[src/rtl/dct_mac_sequencer_if.sv]
// Handshake bundle between the DCT MAC sequencer and its macu/zigzag peers.
// master = sequencer side, slave = environment side.
interface dct_mac_sequencer_if #(
  parameter int IDX_W = 3
);
  logic             start;
  logic             busy;
  logic [IDX_W-1:0] tap_idx;
  logic             mac_ena;
  logic             mac_clr;
  logic             acc_valid;
  logic             acc_ready;

  modport master (
    input  start,
    input  acc_ready,
    output busy,
    output tap_idx,
    output mac_ena,
    output mac_clr,
    output acc_valid
  );

  modport slave (
    output start,
    output acc_ready,
    input  busy,
    input  tap_idx,
    input  mac_ena,
    input  mac_clr,
    input  acc_valid
  );
endinterface

[src/rtl/dct_mac_sequencer.sv]
// Sequences TAPS multiply-accumulate taps through one shared macu,
// waits out the multiplier pipeline, then hands the result downstream.
module dct_mac_sequencer #(
  parameter int TAPS     = 8,
  parameter int MULT_LAT = 2,
  parameter int IDX_W    = 3
) (
  input  logic                clk,
  input  logic                rst,
  input  logic                ena,
  dct_mac_sequencer_if.master bus
);

  localparam int CNT_W = (MULT_LAT > 1) ? $clog2(MULT_LAT) : 1;

  localparam logic [IDX_W-1:0] TAP_LAST =
    IDX_W'(TAPS - 1);
  localparam logic [CNT_W-1:0] CNT_LAST =
    CNT_W'((MULT_LAT > 0) ? (MULT_LAT - 1) : 0);

  typedef enum logic [1:0] {
    IDLE,
    ISSUE,
    DRAIN,
    HOLD
  } state_e;

  state_e           state_q, state_d;
  logic [IDX_W-1:0] tap_q, tap_d;
  logic [CNT_W-1:0] cnt_q, cnt_d;
  logic             busy_q, busy_d;
  logic             issue_q, issue_d;
  logic             clr_q, clr_d;
  logic             valid_q, valid_d;

  // Next state: every transition is qualified by the global enable.
  always_comb begin
    state_d = state_q;
    tap_d   = tap_q;
    cnt_d   = cnt_q;
    valid_d = valid_q;
    if (ena) begin
      unique case (state_q)
        IDLE: begin
          if (bus.start) begin
            state_d = ISSUE;
            tap_d   = '0;
          end
        end
        ISSUE: begin
          if (tap_q == TAP_LAST) begin
            tap_d = '0;
            if (MULT_LAT == 0) begin
              state_d = HOLD;
              valid_d = 1'b1;
            end else begin
              state_d = DRAIN;
            end
          end else begin
            tap_d = tap_q + IDX_W'(1);
          end
        end
        DRAIN: begin
          if (cnt_q == CNT_LAST) begin
            cnt_d   = '0;
            state_d = HOLD;
            valid_d = 1'b1;
          end else begin
            cnt_d = cnt_q + CNT_W'(1);
          end
        end
        HOLD: begin
          if (bus.acc_ready) begin
            valid_d = 1'b0;
            if (bus.start) begin
              state_d = ISSUE;
              tap_d   = '0;
            end else begin
              state_d = IDLE;
            end
          end
        end
        default: state_d = IDLE;
      endcase
    end
    busy_d  = (state_d != IDLE);
    issue_d = (state_d == ISSUE);
    clr_d   = issue_d && (tap_d == '0);
  end

  // State and registered outputs.
  always_ff @(posedge clk or posedge rst) begin
    if (rst) begin
      state_q <= IDLE;
      tap_q   <= '0;
      cnt_q   <= '0;
      busy_q  <= 1'b0;
      issue_q <= 1'b0;
      clr_q   <= 1'b0;
      valid_q <= 1'b0;
    end else begin
      state_q <= state_d;
      tap_q   <= tap_d;
      cnt_q   <= cnt_d;
      busy_q  <= busy_d;
      issue_q <= issue_d;
      clr_q   <= clr_d;
      valid_q <= valid_d;
    end
  end

  // A tap only counts in a cycle where the whole pipeline is enabled,
  // so the issue strobes are masked by ena; a stalled tap is re-presented.
  assign bus.mac_ena   = issue_q & ena;
  assign bus.mac_clr   = clr_q & ena;
  assign bus.busy      = busy_q;
  assign bus.tap_idx   = tap_q;
  assign bus.acc_valid = valid_q;

endmodule
[src/flat_wrapper.sv]
// flat-port wrapper written by rule: the top's interface ports become plain ports
module dct_mac_sequencer_flat 
#(
  parameter int TAPS     = 8,
  parameter int MULT_LAT = 2,
  parameter int IDX_W    = 3
)
  (clk, rst, ena, bus_start, bus_acc_ready, bus_busy, bus_tap_idx, bus_mac_ena, bus_mac_clr, bus_acc_valid);
  dct_mac_sequencer_if #(.IDX_W(IDX_W)) bus_i ();
  input  logic clk;
  input  logic rst;
  input  logic ena;
  input wire logic [$bits(bus_i.start)-1:0] bus_start;
  input wire logic [$bits(bus_i.acc_ready)-1:0] bus_acc_ready;
  output wire logic [$bits(bus_i.busy)-1:0] bus_busy;
  output wire logic [$bits(bus_i.tap_idx)-1:0] bus_tap_idx;
  output wire logic [$bits(bus_i.mac_ena)-1:0] bus_mac_ena;
  output wire logic [$bits(bus_i.mac_clr)-1:0] bus_mac_clr;
  output wire logic [$bits(bus_i.acc_valid)-1:0] bus_acc_valid;
  assign bus_i.start = bus_start;
  assign bus_i.acc_ready = bus_acc_ready;
  assign bus_busy = bus_i.busy;
  assign bus_tap_idx = bus_i.tap_idx;
  assign bus_mac_ena = bus_i.mac_ena;
  assign bus_mac_clr = bus_i.mac_clr;
  assign bus_acc_valid = bus_i.acc_valid;
  dct_mac_sequencer #(.TAPS(TAPS), .MULT_LAT(MULT_LAT), .IDX_W(IDX_W)) u_core (.clk(clk), .rst(rst), .ena(ena), .bus(bus_i));
endmodule
[config.mk]
export PLATFORM = asap7
export DESIGN_NAME = dct_mac_sequencer_flat
export DESIGN_NICKNAME = d
export VERILOG_FILES = /design/src/rtl/dct_mac_sequencer_if.sv /design/src/rtl/dct_mac_sequencer.sv /design/src/flat_wrapper.sv
export SDC_FILE = /design/constraint.sdc
export NUM_CORES = 1
export LEC_CHECK = 0
export BUFFER_PORTS_ARGS = -buffer_cell BUFx4_ASAP7_75t_R
export CELL_PAD_IN_SITES_DETAIL_PLACEMENT = 1
export CELL_PAD_IN_SITES_GLOBAL_PLACEMENT = 1
export CORE_MARGIN = 1
export CORE_UTILIZATION = 45
export CORNER = TC
export DETAILED_ROUTE_END_ITERATION = 7
export PLACE_DENSITY = 0.92
export RECOVER_POWER = 25
export SKIP_CTS_REPAIR_TIMING = 1
export SLEW_MARGIN = 20
export SYNTH_ARGS = -nofsm -noshare
export SYNTH_HDL_FRONTEND = slang
export SYNTH_SLANG_ARGS = --single-unit
[constraint.sdc]
# times in ps, capacitances in fF
create_clock -name clk -period 330 [get_ports clk]
set_input_delay 16.5 -clock clk [delete_from_list [all_inputs] [get_ports clk]]
set_output_delay 16.5 -clock clk [all_outputs]
set_load 2 [all_outputs]
== Word-level counts from Yosys, hierarchy flattened ==
Cells that the tools add are included.

* Register bits after elaboration: 10
* Latch bits: 0
* Memory bits (writable): 0
* ROM bits: 0
* Input bits: 5
* Logic and storage cells: 41
* Memories kept: 0

* Add/subtract/negate cells: 2
* $mul: 0
* Div/mod/pow operators: 0
* Magnitude comparators: 0
* Equality and inequality tests: 7
* Shifts and indexed selects: 0
* Muxes and demuxes: 16
* Bitwise operators: 2
* Reduce and logical (&&, ||, !) cells: 7

{| class="wikitable"
|+ Operator list
! operator !! number
|-
| $mux 3 || 4
|-
| $mux 2 || 5
|-
| $pmux 3 s3 || 1
|-
| $pmux 2 s4 || 1
|-
| $eq 2x1->1 const B || 2
|-
| $eq 2x2->1 const B || 2
|-
| $mux 1 || 4
|-
| $reduce_and 4->1 || 1
|-
| $reduce_bool 2->1 || 2
|-
| $add 3x1->3 const B || 1
|-
| $eq 3x3->1 const B || 1
|-
| $logic_not 3->1 || 1
|-
| $and 1x1->1 || 2
|-
| $logic_not 2->1 || 1
|-
| $ne 2x1->1 const B || 1
|-
| $ne 2x2->1 const B || 1
|-
| $pmux 1 s2 || 1
|-
| $reduce_and 2->1 || 1
|-
| $add 1x1->1 const B || 1
|-
| $logic_and 1x1->1 || 1
|}

== Logic depth before layout (Yosys ltp) ==
Gate-level depths: netlist (run 1).

* Word-level depth: 6
* Gate-level depth with buffers: 6

== Least setup slack after synthesis (run 1) ==
No wires, ideal clock.

* Path kind: register -> register
* Start: register u_core.state_q[0]
* End: register u_core.clr_q
* Library setup time: 22.0 ps
* Arrival time: 211.2 ps
* Data required time: 308.0 ps
* Path slack: 96.8 ps
* Stages on the path, launching flop included: 6
* Path buffers: 0
* Cells stage by stage: DFFASRHQNx1 > INVx3 > OR3x1 > AND4x1 > OA21x2 > AND5x2

* Longest elaborated chain between the ends: 5

{| class="wikitable"
|+ Ends and longest elaborated chain
! item !! RTL line !! RTL
|-
| from (decl) || dct_mac_sequencer.sv:28 || <nowiki>state_e state_q, state_d;</nowiki>
|-
| from (signal assigned) || dct_mac_sequencer.sv:102 || <nowiki>state_q <= state_d;</nowiki>
|-
| $eq 2x2->1, or another cell as far along || dct_mac_sequencer.sv:43 || <nowiki>unique case (state_q)</nowiki>
|-
| $pmux 2 s4 || dct_mac_sequencer.sv:43 ||
|-
| $mux 2 * || dct_mac_sequencer.sv:42 || <nowiki>if (ena) begin</nowiki>
|-
| $eq 2x1->1 * || dct_mac_sequencer.sv:87 || <nowiki>issue_d = (state_d == ISSUE);</nowiki>
|-
| net u_core.issue_d || dct_mac_sequencer.sv:32 || <nowiki>logic issue_q, issue_d;</nowiki>
|-
| $logic_and 1x1->1 * || dct_mac_sequencer.sv:88 || <nowiki>clr_d = issue_d && (tap_d == '0);</nowiki>
|-
| net u_core.clr_d || dct_mac_sequencer.sv:33 || <nowiki>logic clr_q, clr_d;</nowiki>
|-
| to (signal assigned) || dct_mac_sequencer.sv:107 || <nowiki>clr_q <= clr_d;</nowiki>
|-
| to (decl) || dct_mac_sequencer.sv:33 ||
|}

Mark *: on every way through the listed nets, which the timed path passes. The rest lies on a longest branch.
A chain may end at the register's enable or synchronous reset.

== Worst setup path after layout (run 1) ==
Ends and elaborated chain as after synthesis.

==> flow_summary_export.csv, run 1 <==
group,metric,value,unit
routing,m4_wirelength,15,µm
critical_path,timing.critical_path.from_type,"register",
clock_tree,insertion_delay,40,ps
power_and_ir_drop,design_power_total,212,µW
sta,grt_setup_unrepaired,"no",
routing,detail_route.first_pass.iterations,2,
synthesis,yosysSeqAreaShare,45.5,%
sta,count_of_final_setup_violators,0,
run,max_cap_viol_count,0,
routing,drt_first_iter_violations,1,
finish,layout_common_cells,"INVx1_ASAP7_75t_R, BUFx4_ASAP7_75t_R, DFFASRHQNx1_ASAP7_75t_R, TIEHIx1_ASAP7_75t_R",
finish,finalCoreUtilization,64.1,%
routing,vias,617,
critical_path,critical_path_fanout_max,7,
synthesis,yosys.cell_types.count,20,
clock_tree,clock_sinks,10,
routing,average_vias_per_placed_instance,5.27,
clock_tree,clock_tree.root_cell,"BUFx2_ASAP7_75t_R",
global_route,grt_pass1_wl,257,µm
synthesis,syn_area,8.34,µm²
clock_tree,clkSlewWorstSetupHoldPaths,21,ps
placed_design,port_buffers,11,
synthesis,synthesis.instances,63,
power_and_ir_drop,sw_frac_of_total,36.1,%
routing,drt-total-wl,162,µm
routing,m3_wirelength,76,µm
floorplanning,core_area,17.3,µm²
sta,endpoints_failing_hold,0,
finish,antenna_cells_inserted,0,
placed_design,gp_congestion,0.475,
floorplanning,rows,15,
power_and_ir_drop,p_int,136,µW
global_route,globalRoute.totalOverflow,0,
synthesis,yosys_warnings,1,
sta,fmaxAchievable,4.09,GHz
routing,routedLengthm2,62,µm
power_and_ir_drop,p_clk_share,15.1,%
power_and_ir_drop,seq_power_share,35.7,%
power_and_ir_drop,power.share.combinational,49.2,%
routing,drc,0,
critical_path,worst_path_dominant_cell_family,"simple AND/OR/NAND/NOR gates",
floorplanning,boundaryPins,12,
clock_tree,htreeDepth,1,
finish,design.final.nets,93,
power_and_ir_drop,max_ir_drop_vdd,4.54,mV
status,status,"finished clean",
placed_design,place_ws,86.4,ps
finish,layout_commonest_cell,"INVx1_ASAP7_75t_R",
global_route,pin_count_of_the_biggest_net_entering_global_routing,11,
routing,wire_per_inst,1.38,µm
synthesis,synth_seq_cells,10,
finish,final_cell_count_no_fill,117,
power_and_ir_drop,leakagePower,7.53,nW
finish,synthToLayoutAreaGrowth,32.9,%
global_route,first_global_vias,571,
floorplanning,die_height,6.30,µm
sta,drv_slew,0,
placed_design,hpwl,127,µm
critical_path,crit_slowest_cell,"DFFASRHQNx1_ASAP7_75t_R",
hold_path,min_path_type,"in2async",
critical_path,crit_chain,"INVx3, OR3x1, AND4x1, OA21x2, AND5x2",
sta,period_utilization,74.1,%
critical_path,timing.critical_path.slowest_cell_delay,83,ps
sta,setup_total_negative_slack,0,ps
floorplanning,die-area,39.7,µm²
floorplanning,floorplan.initialDensity,48.3,%
routing,route.antenna.remaining_nets,0,
finish,final_layout_size_suffix_gt1_share,34.5,%
critical_path,setup_cp_type,"reg2reg",
placed_design,place_inst,112,
critical_path,cp_data_arrival_time,268,ps
sta,timing.final.crit_period,244,ps
critical_path,worst_ep_required_time,353,ps
synthesis,synth_area_per_cell,0.132,µm²
clock_tree,clockBufferDepth,2,
critical_path,cp_bufs_invs,1,
sta,timing.clock.skew,2.85,ps
clock_tree,tritoncts_buffers,3,
floorplanning,die_width,6.30,µm
clock_tree,cts_tree,"built",
sta,worst-slew-pin-transition,89.3,ps
sta,worst_slack,85.6,ps
power_and_ir_drop,power_density,19100,nW/µm²
critical_path,worst_setup_path_end_kind,"register",
power_and_ir_drop,switching_power,76.4,µW
global_route,grt.total_usage,5.34,%
sta,slew-limit-headroom,72.1,%
[kinds of logic (layout without fill, tap and decap cells)]
logic type / count (synthesis) / after routing / synth area share [%]
AND/OR/NAND/NOR: 22 / 22 / 26.2
flip-flops: 10 / 10 / 45.5
XOR/XNOR: 1 / 1 / 1.92
buffers and inverters: 16 / 31 / 10.1
AO/OA/AOI/OAI: 13 / 13 / 15.7
other: 1 / 10 / 0.524
[cell usage after synthesis]
master                   instances  share of area (%)
AND2x2_ASAP7_75t_R               1                1.0
AND3x1_ASAP7_75t_R               3                3.1
AND4x1_ASAP7_75t_R               2                2.4
AND5x1_ASAP7_75t_R               1                1.4
AND5x2_ASAP7_75t_R               1                3.5
AO21x1_ASAP7_75t_R               6                6.3
AO22x1_ASAP7_75t_R               1                1.6
BUFx4f_ASAP7_75t_R               1                1.4
DFFASRHQNx1_ASAP7_75t_R         10                 45
INVx1_ASAP7_75t_R               12                6.3
INVx2_ASAP7_75t_R                1               0.70
INVx3_ASAP7_75t_R                2                1.7
NAND2x1_ASAP7_75t_R              4                4.2
NOR2x1_ASAP7_75t_R               2                2.1
OA21x2_ASAP7_75t_R               5                6.1
OA22x2_ASAP7_75t_R               1                1.7
OR2x2_ASAP7_75t_R                2                2.1
OR3x1_ASAP7_75t_R                6                6.3
TIEHIx1_ASAP7_75t_R              1               0.52
XNOR2x2_ASAP7_75t_R              1                1.9
[layout make-up]
| class | count | area, µm² |
|---|---|---|
| repair buffers | 12 | 1.20 |
| tie cells | 10 | 0.437 |
| fillers | 141 | 6.20 |
| flip-flops and latches | 10 | 3.79 |
| inverters | 15 | 0.729 |
| clock buffers | 4 | 0.394 |
| well taps | 30 | 0.875 |
| multi-input cells | 36 | 3.66 |
[path summary, 6_finish.rpt]
| check | cells after the start | slack, ps | endpoint | startpoint |
|---|---|---|---|---|
| min in group clk | 4 | 30 | u_core.bus.tap_idx[0] | ena |
| min reg2reg | 2 | 72 | u_core.bus.acc_valid | u_core.bus.acc_valid |
| max | 5 | 86 | u_core.clr_q | u_core.state_q[0] |
| max reg2reg | 5 | 86 | u_core.clr_q | u_core.state_q[0] |
| max in group asynchronous | 3 | 290 | u_core.state_q[1] | rst |
| min | 3 | 17 | u_core.bus.tap_idx[2] | rst |
[worst register-to-register path: cells and delay by family, from the launching register on]
family	cells	stage delay [ps]
AOI/OAI and AO/OA	1	26
buffers and inverters	1	25
DFF	1	83
and+or+nand+nor	3	95
[power groups by stage]
stage | sequential (mW) | combinational (mW) | clock (mW)
2_1_floorplan | 0.0746 | 0.0793 | 0
3_3_place_gp | 0.0764 | 0.103 | 0
3_5_place_dp | 0.0768 | 0.104 | 0
4_1_cts | 0.0758 | 0.105 | 0.0323
5_1_grt | 0.0769 | 0.109 | 0.0336
6_report | 0.0757 | 0.104 | 0.0320
[routing by layer]
layer	vias to the layer above	share of wire, %	GRT usage, %
M1	243	-	-
M2	333	38	11.0
M3	34	47	9.62
M4	7	9.3	2.37
M5	0	4.3	3.58
M6	0	0	0
M7	-	0	0
[state kept, by name (all words and copies together) (netlist names)]
| register | count |
|---|---|
| u_core.clr_q | 1 |
| u_core.state_q | 2 |
| u_core.bus.acc_valid | 1 |
| u_core.bus.tap_idx | 3 |
| u_core.bus.busy | 1 |
| u_core.issue_q | 1 |
| u_core.cnt_q | 1 |
[through the flow]
| step | area [µm²] | hold slack [ps] |
|---|---|---|
| 2_1_floorplan | 8.73 | 16.1 |
| 3_3_place_gp | 10.6 | 46.3 |
| 3_5_place_dp | 10.6 | 46.3 |
| 4_1_cts | 11.0 | -0.971 |
| 5_1_grt | 11.1 | 16.5 |
| 6_report | 11.1 | 17.4 |
No activity file was read; power rests on OpenSTA's default activity.
==> run 2: changes to the inputs <==
- CORE_UTILIZATION: 45 -> 42
- PLACE_DENSITY: 0.92 -> 0.87
- clock period: 330 -> 231 ps (I/O delays scaled with it)
==> run 2 against run 1 <==
  * Largest power group unchanged
  * Highest routed layer unchanged
  * Critical endpoint unchanged
  * Total power is 51% higher
  * Combinational power is 64% higher
  * Sequential share of layout area decreased by 1.4 points
  * Core utilization decreased by 3.8 points
  * Cell area grew 4.2%
  * Sequential power grew 35%
  * Sequential cell count unchanged
  * First-iteration DRC count grew to 17 times the previous value
==> flow_summary_export.csv, run 2 (synthesis results as in run 1) <==
group,metric,value,unit
routing,routedLengthm2,62,µm
clock_tree,cts_tree,"built",
floorplanning,boundaryPins,12,
power_and_ir_drop,switching_power,114,µW
routing,drt_first_iter_violations,17,
critical_path,worst_path_dominant_cell_family,"flip-flops",
critical_path,worst_ep_required_time,254,ps
sta,drv_slew,0,
sta,period_utilization,98.2,%
critical_path,critical_path_fanout_max,5,
sta,timing.hold.ws,11.2,ps
clock_tree,clkSlewWorstSetupHoldPaths,21,ps
global_route,groute.layer.m4.usage,2.10,%
power_and_ir_drop,max_ir_drop_vdd,7.22,mV
routing,wire_per_inst,1.40,µm
global_route,grt_pass1_wl,279,µm
finish,synthToLayoutAreaGrowth,38.5,%
placed_design,place_ws,-2.74,ps
sta,fmaxAchievable,4.41,GHz
clock_tree,htreeDepth,1,
sta,timing.clock.skew,2.86,ps
power_and_ir_drop,sw_frac_of_total,35.6,%
routing,detail_route.first_pass.iterations,3,
hold_path,min_path_type,"in2async",
critical_path,crit_slowest_cell,"DFFASRHQNx1_ASAP7_75t_R",
clock_tree,clock_sinks,10,
finish,antenna_cells_inserted,0,
floorplanning,rows,16,
finish,area.sequential,3.79,µm²
routing,average_vias_per_placed_instance,5.20,
sta,timing.final.crit_period,227,ps
clock_tree,tritoncts_buffers,3,
global_route,gr-usage-m2,10.5,%
critical_path,cp_data_arrival_time,250,ps
global_route,grt.total_usage,5.57,%
routing,vias,640,
power_and_ir_drop,p_int,206,µW
global_route,first_global_vias,633,
critical_path,cp_bufs_invs,1,
finish,layout_common_cells,"INVx1_ASAP7_75t_R, BUFx4_ASAP7_75t_R, DFFASRHQNx1_ASAP7_75t_R, TIEHIx1_ASAP7_75t_R",
finish,final_cell_count_no_fill,123,
floorplanning,core_area,19.1,µm²
clock_tree,clockBufferDepth,2,
sta,slew-limit-headroom,72.9,%
critical_path,timing.critical_path.from_type,"register",
sta,endpoints_failing_hold,0,
power_and_ir_drop,p_clk_share,14.5,%
sta,worst-slew-pin-transition,86.7,ps
power_and_ir_drop,power_density,27600,nW/µm²
clock_tree,clock_tree.root_cell,"BUFx2_ASAP7_75t_R",
sta,count_of_final_setup_violators,0,
routing,route.antenna.remaining_nets,0,
global_route,m3_track_demand_over_resource,11.6,%
global_route,pin_count_of_the_biggest_net_entering_global_routing,11,
finish,largest_register_ffs,3,
sta,worst_slack,4.09,ps
critical_path,setup_cp_type,"reg2reg",
floorplanning,die-area,41.7,µm²
finish,multiInputGateArea,3.66,µm²
floorplanning,floorplan.initialDensity,43.6,%
routing,drc,0,
clock_tree,insertion_delay,41,ps
placed_design,port_buffers,11,
power_and_ir_drop,power.share.combinational,53.5,%
global_route,globalRoute.totalOverflow,0,
finish,final_layout_size_suffix_gt1_share,37.4,%
sta,grt_setup_unrepaired,"no",
critical_path,crit_chain,"BUFx6f, OA21x2, OA21x2, AO21x1, AND5x2",
placed_design,place_inst,117,
placed_design,hpwl,139,µm
routing,m4_wirelength,9,µm
routing,m3_wirelength,91,µm
global_route,grt-busiest-layer,"M3",
status,status,"finished clean",
finish,layout_commonest_cell,"INVx1_ASAP7_75t_R",
placed_design,gp_congestion,0.475,
floorplanning,die_width,6.46,µm
critical_path,timing.critical_path.mode_cell,"OA21x2_ASAP7_75t_R",
finish,design.final.nets,97,
critical_path,worst_setup_path_end_kind,"register",
run,max_cap_viol_count,0,
floorplanning,die_height,6.46,µm
critical_path,timing.critical_path.slowest_cell_delay,72,ps
sta,setup_total_negative_slack,0,ps
finish,num-fill-cells,143,
power_and_ir_drop,seq_power_share,32.0,%
power_and_ir_drop,leakagePower,8.23,nW
routing,drt-total-wl,172,µm
## run 2: layout make-up
class	count	share of cell area (%)
Multi-Input combinational cell	36	31.7
Inverter	15	6.31
Sequential cell	10	32.8
Clock buffer	4	3.41
Timing Repair Buffer	16	13.9
Tie cell	10	3.79
Tap cell	32	8.08
## run 2: worst min-delay path, stage by stage
cell	delay, ps
BUFx2_ASAP7_75t_R	15
BUFx4_ASAP7_75t_R	24
INVx1_ASAP7_75t_R	37
## run 2: layer usage
layer,vias to the layer above,part of all wire (%)
M1,251,-
M7,-,0
M2,355,36
M4,9,5.2
M3,25,53
M5,0,4.7
M6,0,0
## run 2: per-stage QoR
stage / cell area (µm²) / total power [mW] / utilization [%]
after CTS: 11.3 / 0.316 / 59.2
after detailed placement: 10.9 / 0.270 / 57.2
after global placement: 10.9 / 0.266 / 57.2
after global routing: 11.5 / 0.332 / 60.4
after floorplan: 8.73 / 0.220 / -
final: 11.5 / 0.319 / 60.4
## run 2: path summary, 6_finish.rpt
path | cells after the start | slack (ps) | endpoint | from
min | 3 | 11 | u_core.cnt_q | rst
max in group asynchronous | 3 | 198 | u_core.bus.busy | rst
min in group clk | 4 | 24 | u_core.bus.tap_idx[0] | ena
max reg2reg | 5 | 4 | u_core.clr_q | u_core.state_q[1]
min reg2reg | 2 | 73 | u_core.bus.acc_valid | u_core.bus.acc_valid
max | 5 | 4 | u_core.clr_q | u_core.state_q[1]
## run 2: power by group through the flow
| stage | Combinational (mW) | Sequential (mW) | Clock [mW] |
|---|---|---|---|
| final | 0.171 | 0.102 | 0.0464 |
| after global routing | 0.179 | 0.104 | 0.0493 |
| after CTS | 0.166 | 0.104 | 0.0467 |
| after detailed placement | 0.165 | 0.106 | 0 |
| after global placement | 0.162 | 0.104 | 0 |
| after floorplan | 0.113 | 0.107 | 0 |
==> run 3: changes to the inputs <==
- CORE_MARGIN: 1 -> default
- CORE_UTILIZATION: 42 -> 44
- CTS_BUF_LIST: default -> BUFx8_ASAP7_75t_R
- PLACE_DENSITY: 0.87 -> 0.9
==> run 3 against run 2 <==
  * The flow now finishes with violations (negative setup slack)
  * Core utilization rose by 6.2 points
  * Maximum frequency fell by 2.2%
  * Via count rose by 7.5%
  * Register-to-register slack got worse by 5 ps
  * Clock power rose by 35%
  * Critical path type unchanged
  * Critical endpoint unchanged
  * Largest power group unchanged
==> flow_summary_export.csv, run 3 (synthesis results as in run 1) <==
group,metric,value,unit
sta,count_of_final_setup_violators,1,
run,max_cap_viol_count,0,
routing,average_vias_per_placed_instance,5.69,
finish,finalCoreUtilization,66.6,%
clock_tree,htreeDepth,1,
status,failed_checks,"negative setup slack",
sta,timing.clock.skew,1.00,ps
critical_path,crit_path_start,"u_core.state_q[0]",
critical_path,cp_data_arrival_time,256,ps
clock_tree,clock_sinks,10,
routing,wire_per_inst,1.67,µm
routing,vias,688,
power_and_ir_drop,p_int,223,µW
global_route,globalRoute.totalOverflow,0,
floorplanning,die-area,40.4,µm²
power_and_ir_drop,switching_power,119,µW
finish,layout_common_cells,"INVx1_ASAP7_75t_R, BUFx4_ASAP7_75t_R, DFFASRHQNx1_ASAP7_75t_R, TIEHIx1_ASAP7_75t_R",
routing,m3_wirelength,108,µm
critical_path,worstRegToRegCells,5,
global_route,grt.total_usage,6.30,%
critical_path,rr_startpoint,"u_core.state_q[0]",
placed_design,port_buffers,11,
global_route,first_global_vias,639,
clock_tree,tritoncts_buffers,3,
global_route,grt_pass1_wl,308,µm
routing,drt-total-wl,202,µm
power_and_ir_drop,seq_power_share,30.6,%
finish,design.final.nets,98,
routing,detail_route.first_pass.iterations,2,
routing,m4_wirelength,18,µm
critical_path,setup_cp_type,"reg2reg",
sta,endpoints_failing_hold,0,
power_and_ir_drop,leakagePower,8.49,nW
power_and_ir_drop,max_ir_drop_vdd,6.04,mV
power_and_ir_drop,p_clk_share,18.3,%
finish,antenna_cells_inserted,0,
critical_path,worstReg2RegEnd,"u_core.clr_q",
clock_tree,cts_tree,"built",
sta,slew-limit-headroom,73.5,%
power_and_ir_drop,power.share.combinational,51.1,%
floorplanning,boundaryPins,12,
finish,layout_commonest_cell,"INVx1_ASAP7_75t_R",
clock_tree,clock_tree.root_cell,"BUFx8_ASAP7_75t_R",
critical_path,reg2reg_setup_slack,-1,ps
finish,final_layout_size_suffix_gt1_share,37.4,%
power_and_ir_drop,sw_frac_of_total,34.9,%
power_and_ir_drop,power_density,29300,nW/µm²
clock_tree,clockBufferDepth,2,
routing,drc,0,
global_route,pin_count_of_the_biggest_net_entering_global_routing,11,
sta,worst_slack,-0.991,ps
routing,drt_first_iter_violations,18,
critical_path,worst_ep_required_time,255,ps
floorplanning,floorplan.initialDensity,47.7,%
hold_path,min_path_type,"in2async",
floorplanning,core_area,17.5,µm²
critical_path,timing.critical_path.from_type,"register",
placed_design,place_ws,-0.894,ps
sta,grt_setup_unrepaired,"yes",
sta,period_utilization,100,%
floorplanning,die_width,6.35,µm
placed_design,gp_congestion,0.470,
finish,largest_register_ffs,3,
status,status,"complete, but fails checks",
routing,route.antenna.remaining_nets,0,
sta,worst-slew-pin-transition,84.9,ps
sta,fmaxAchievable,4.31,GHz
critical_path,worst_setup_path_end_kind,"register",
floorplanning,rows,15,
finish,synthToLayoutAreaGrowth,39.7,%
placed_design,hpwl,130,µm
sta,drv_slew,0,
power_and_ir_drop,design_power_total,342,µW
clock_tree,clkSlewWorstSetupHoldPaths,11,ps
sta,timing.final.crit_period,232,ps
clock_tree,insertion_delay,42,ps
critical_path,critical_path_fanout_max,7,
floorplanning,die_height,6.35,µm
routing,routedLengthm2,73,µm
-- run 3: cell count changes in the layout (fill, tap and decap cells not counted) --
cell                previous run  this run
BUFx2_ASAP7_75t_R              4         1
BUFx3_ASAP7_75t_R              3         5
BUFx6f_ASAP7_75t_R             1         0
BUFx8_ASAP7_75t_R              1         3
-- run 3: worst max-delay path: stages (launching register included) --
cell                     delay (ps)
DFFASRHQNx1_ASAP7_75t_R          71
INVx3_ASAP7_75t_R                22
AND3x1_ASAP7_75t_R               28
OA21x2_ASAP7_75t_R               26
AO21x1_ASAP7_75t_R               26
AND5x2_ASAP7_75t_R               40
-- run 3: metal layers --
layer	vias up	part of all wire, %	global-route usage [%]
M2	380	36	13.1
M6	0	0	0
M4	6	8.9	2.47
M1	252	-	-
M7	-	0	0
M5	0	0.50	1.26
M3	50	53	13.6
-- run 3: layout make-up --
| class | count | area (µm²) |
|---|---|---|
| fill | 144 | 5.85 |
| tap | 30 | 0.875 |
| clock buffer | 3 | 0.525 |
| sequential | 10 | 3.79 |
| tie | 10 | 0.437 |
| inverter | 15 | 0.729 |
| timing repair buffer | 17 | 1.63 |
| multi-input combinational | 36 | 3.66 |
-- run 3: power by group through the flow --
stage / registers [mW] / clock network [mW] / logic [mW]
after floorplan: 0.107 / 0 / 0.113
after global placement: 0.104 / 0 / 0.165
after detailed placement: 0.105 / 0 / 0.168
after CTS: 0.105 / 0.0627 / 0.171
after global routing: 0.106 / 0.0642 / 0.181
final: 0.105 / 0.0626 / 0.175
-- run 3: through the flow --
stage                     std cells  TNS (ps)  instance area [µm²]  hold WS [ps]
after floorplan                  72         0                 8.73          11.1
after global placement          116         0                 11.0          40.6
after detailed placement        116    -0.894                 11.0          41.1
after CTS                       119     -1.55                 11.5         -3.70
after global routing            121     -3.54                 11.6          13.8
final                           121    -0.991                 11.6          12.6
-- run 3: worst max-delay path by stage --
stage / end / slack (ps) / cells past startpoint
global placement: u_core.clr_q / 6 / 5
detailed placement: u_core.clr_q / -0.9 / 5
global route: u_core.clr_q / -4 / 5
finish: u_core.clr_q / -1 / 5
CTS: u_core.clr_q / -2 / 5
floorplan: u_core.clr_q / 0.7 / 5
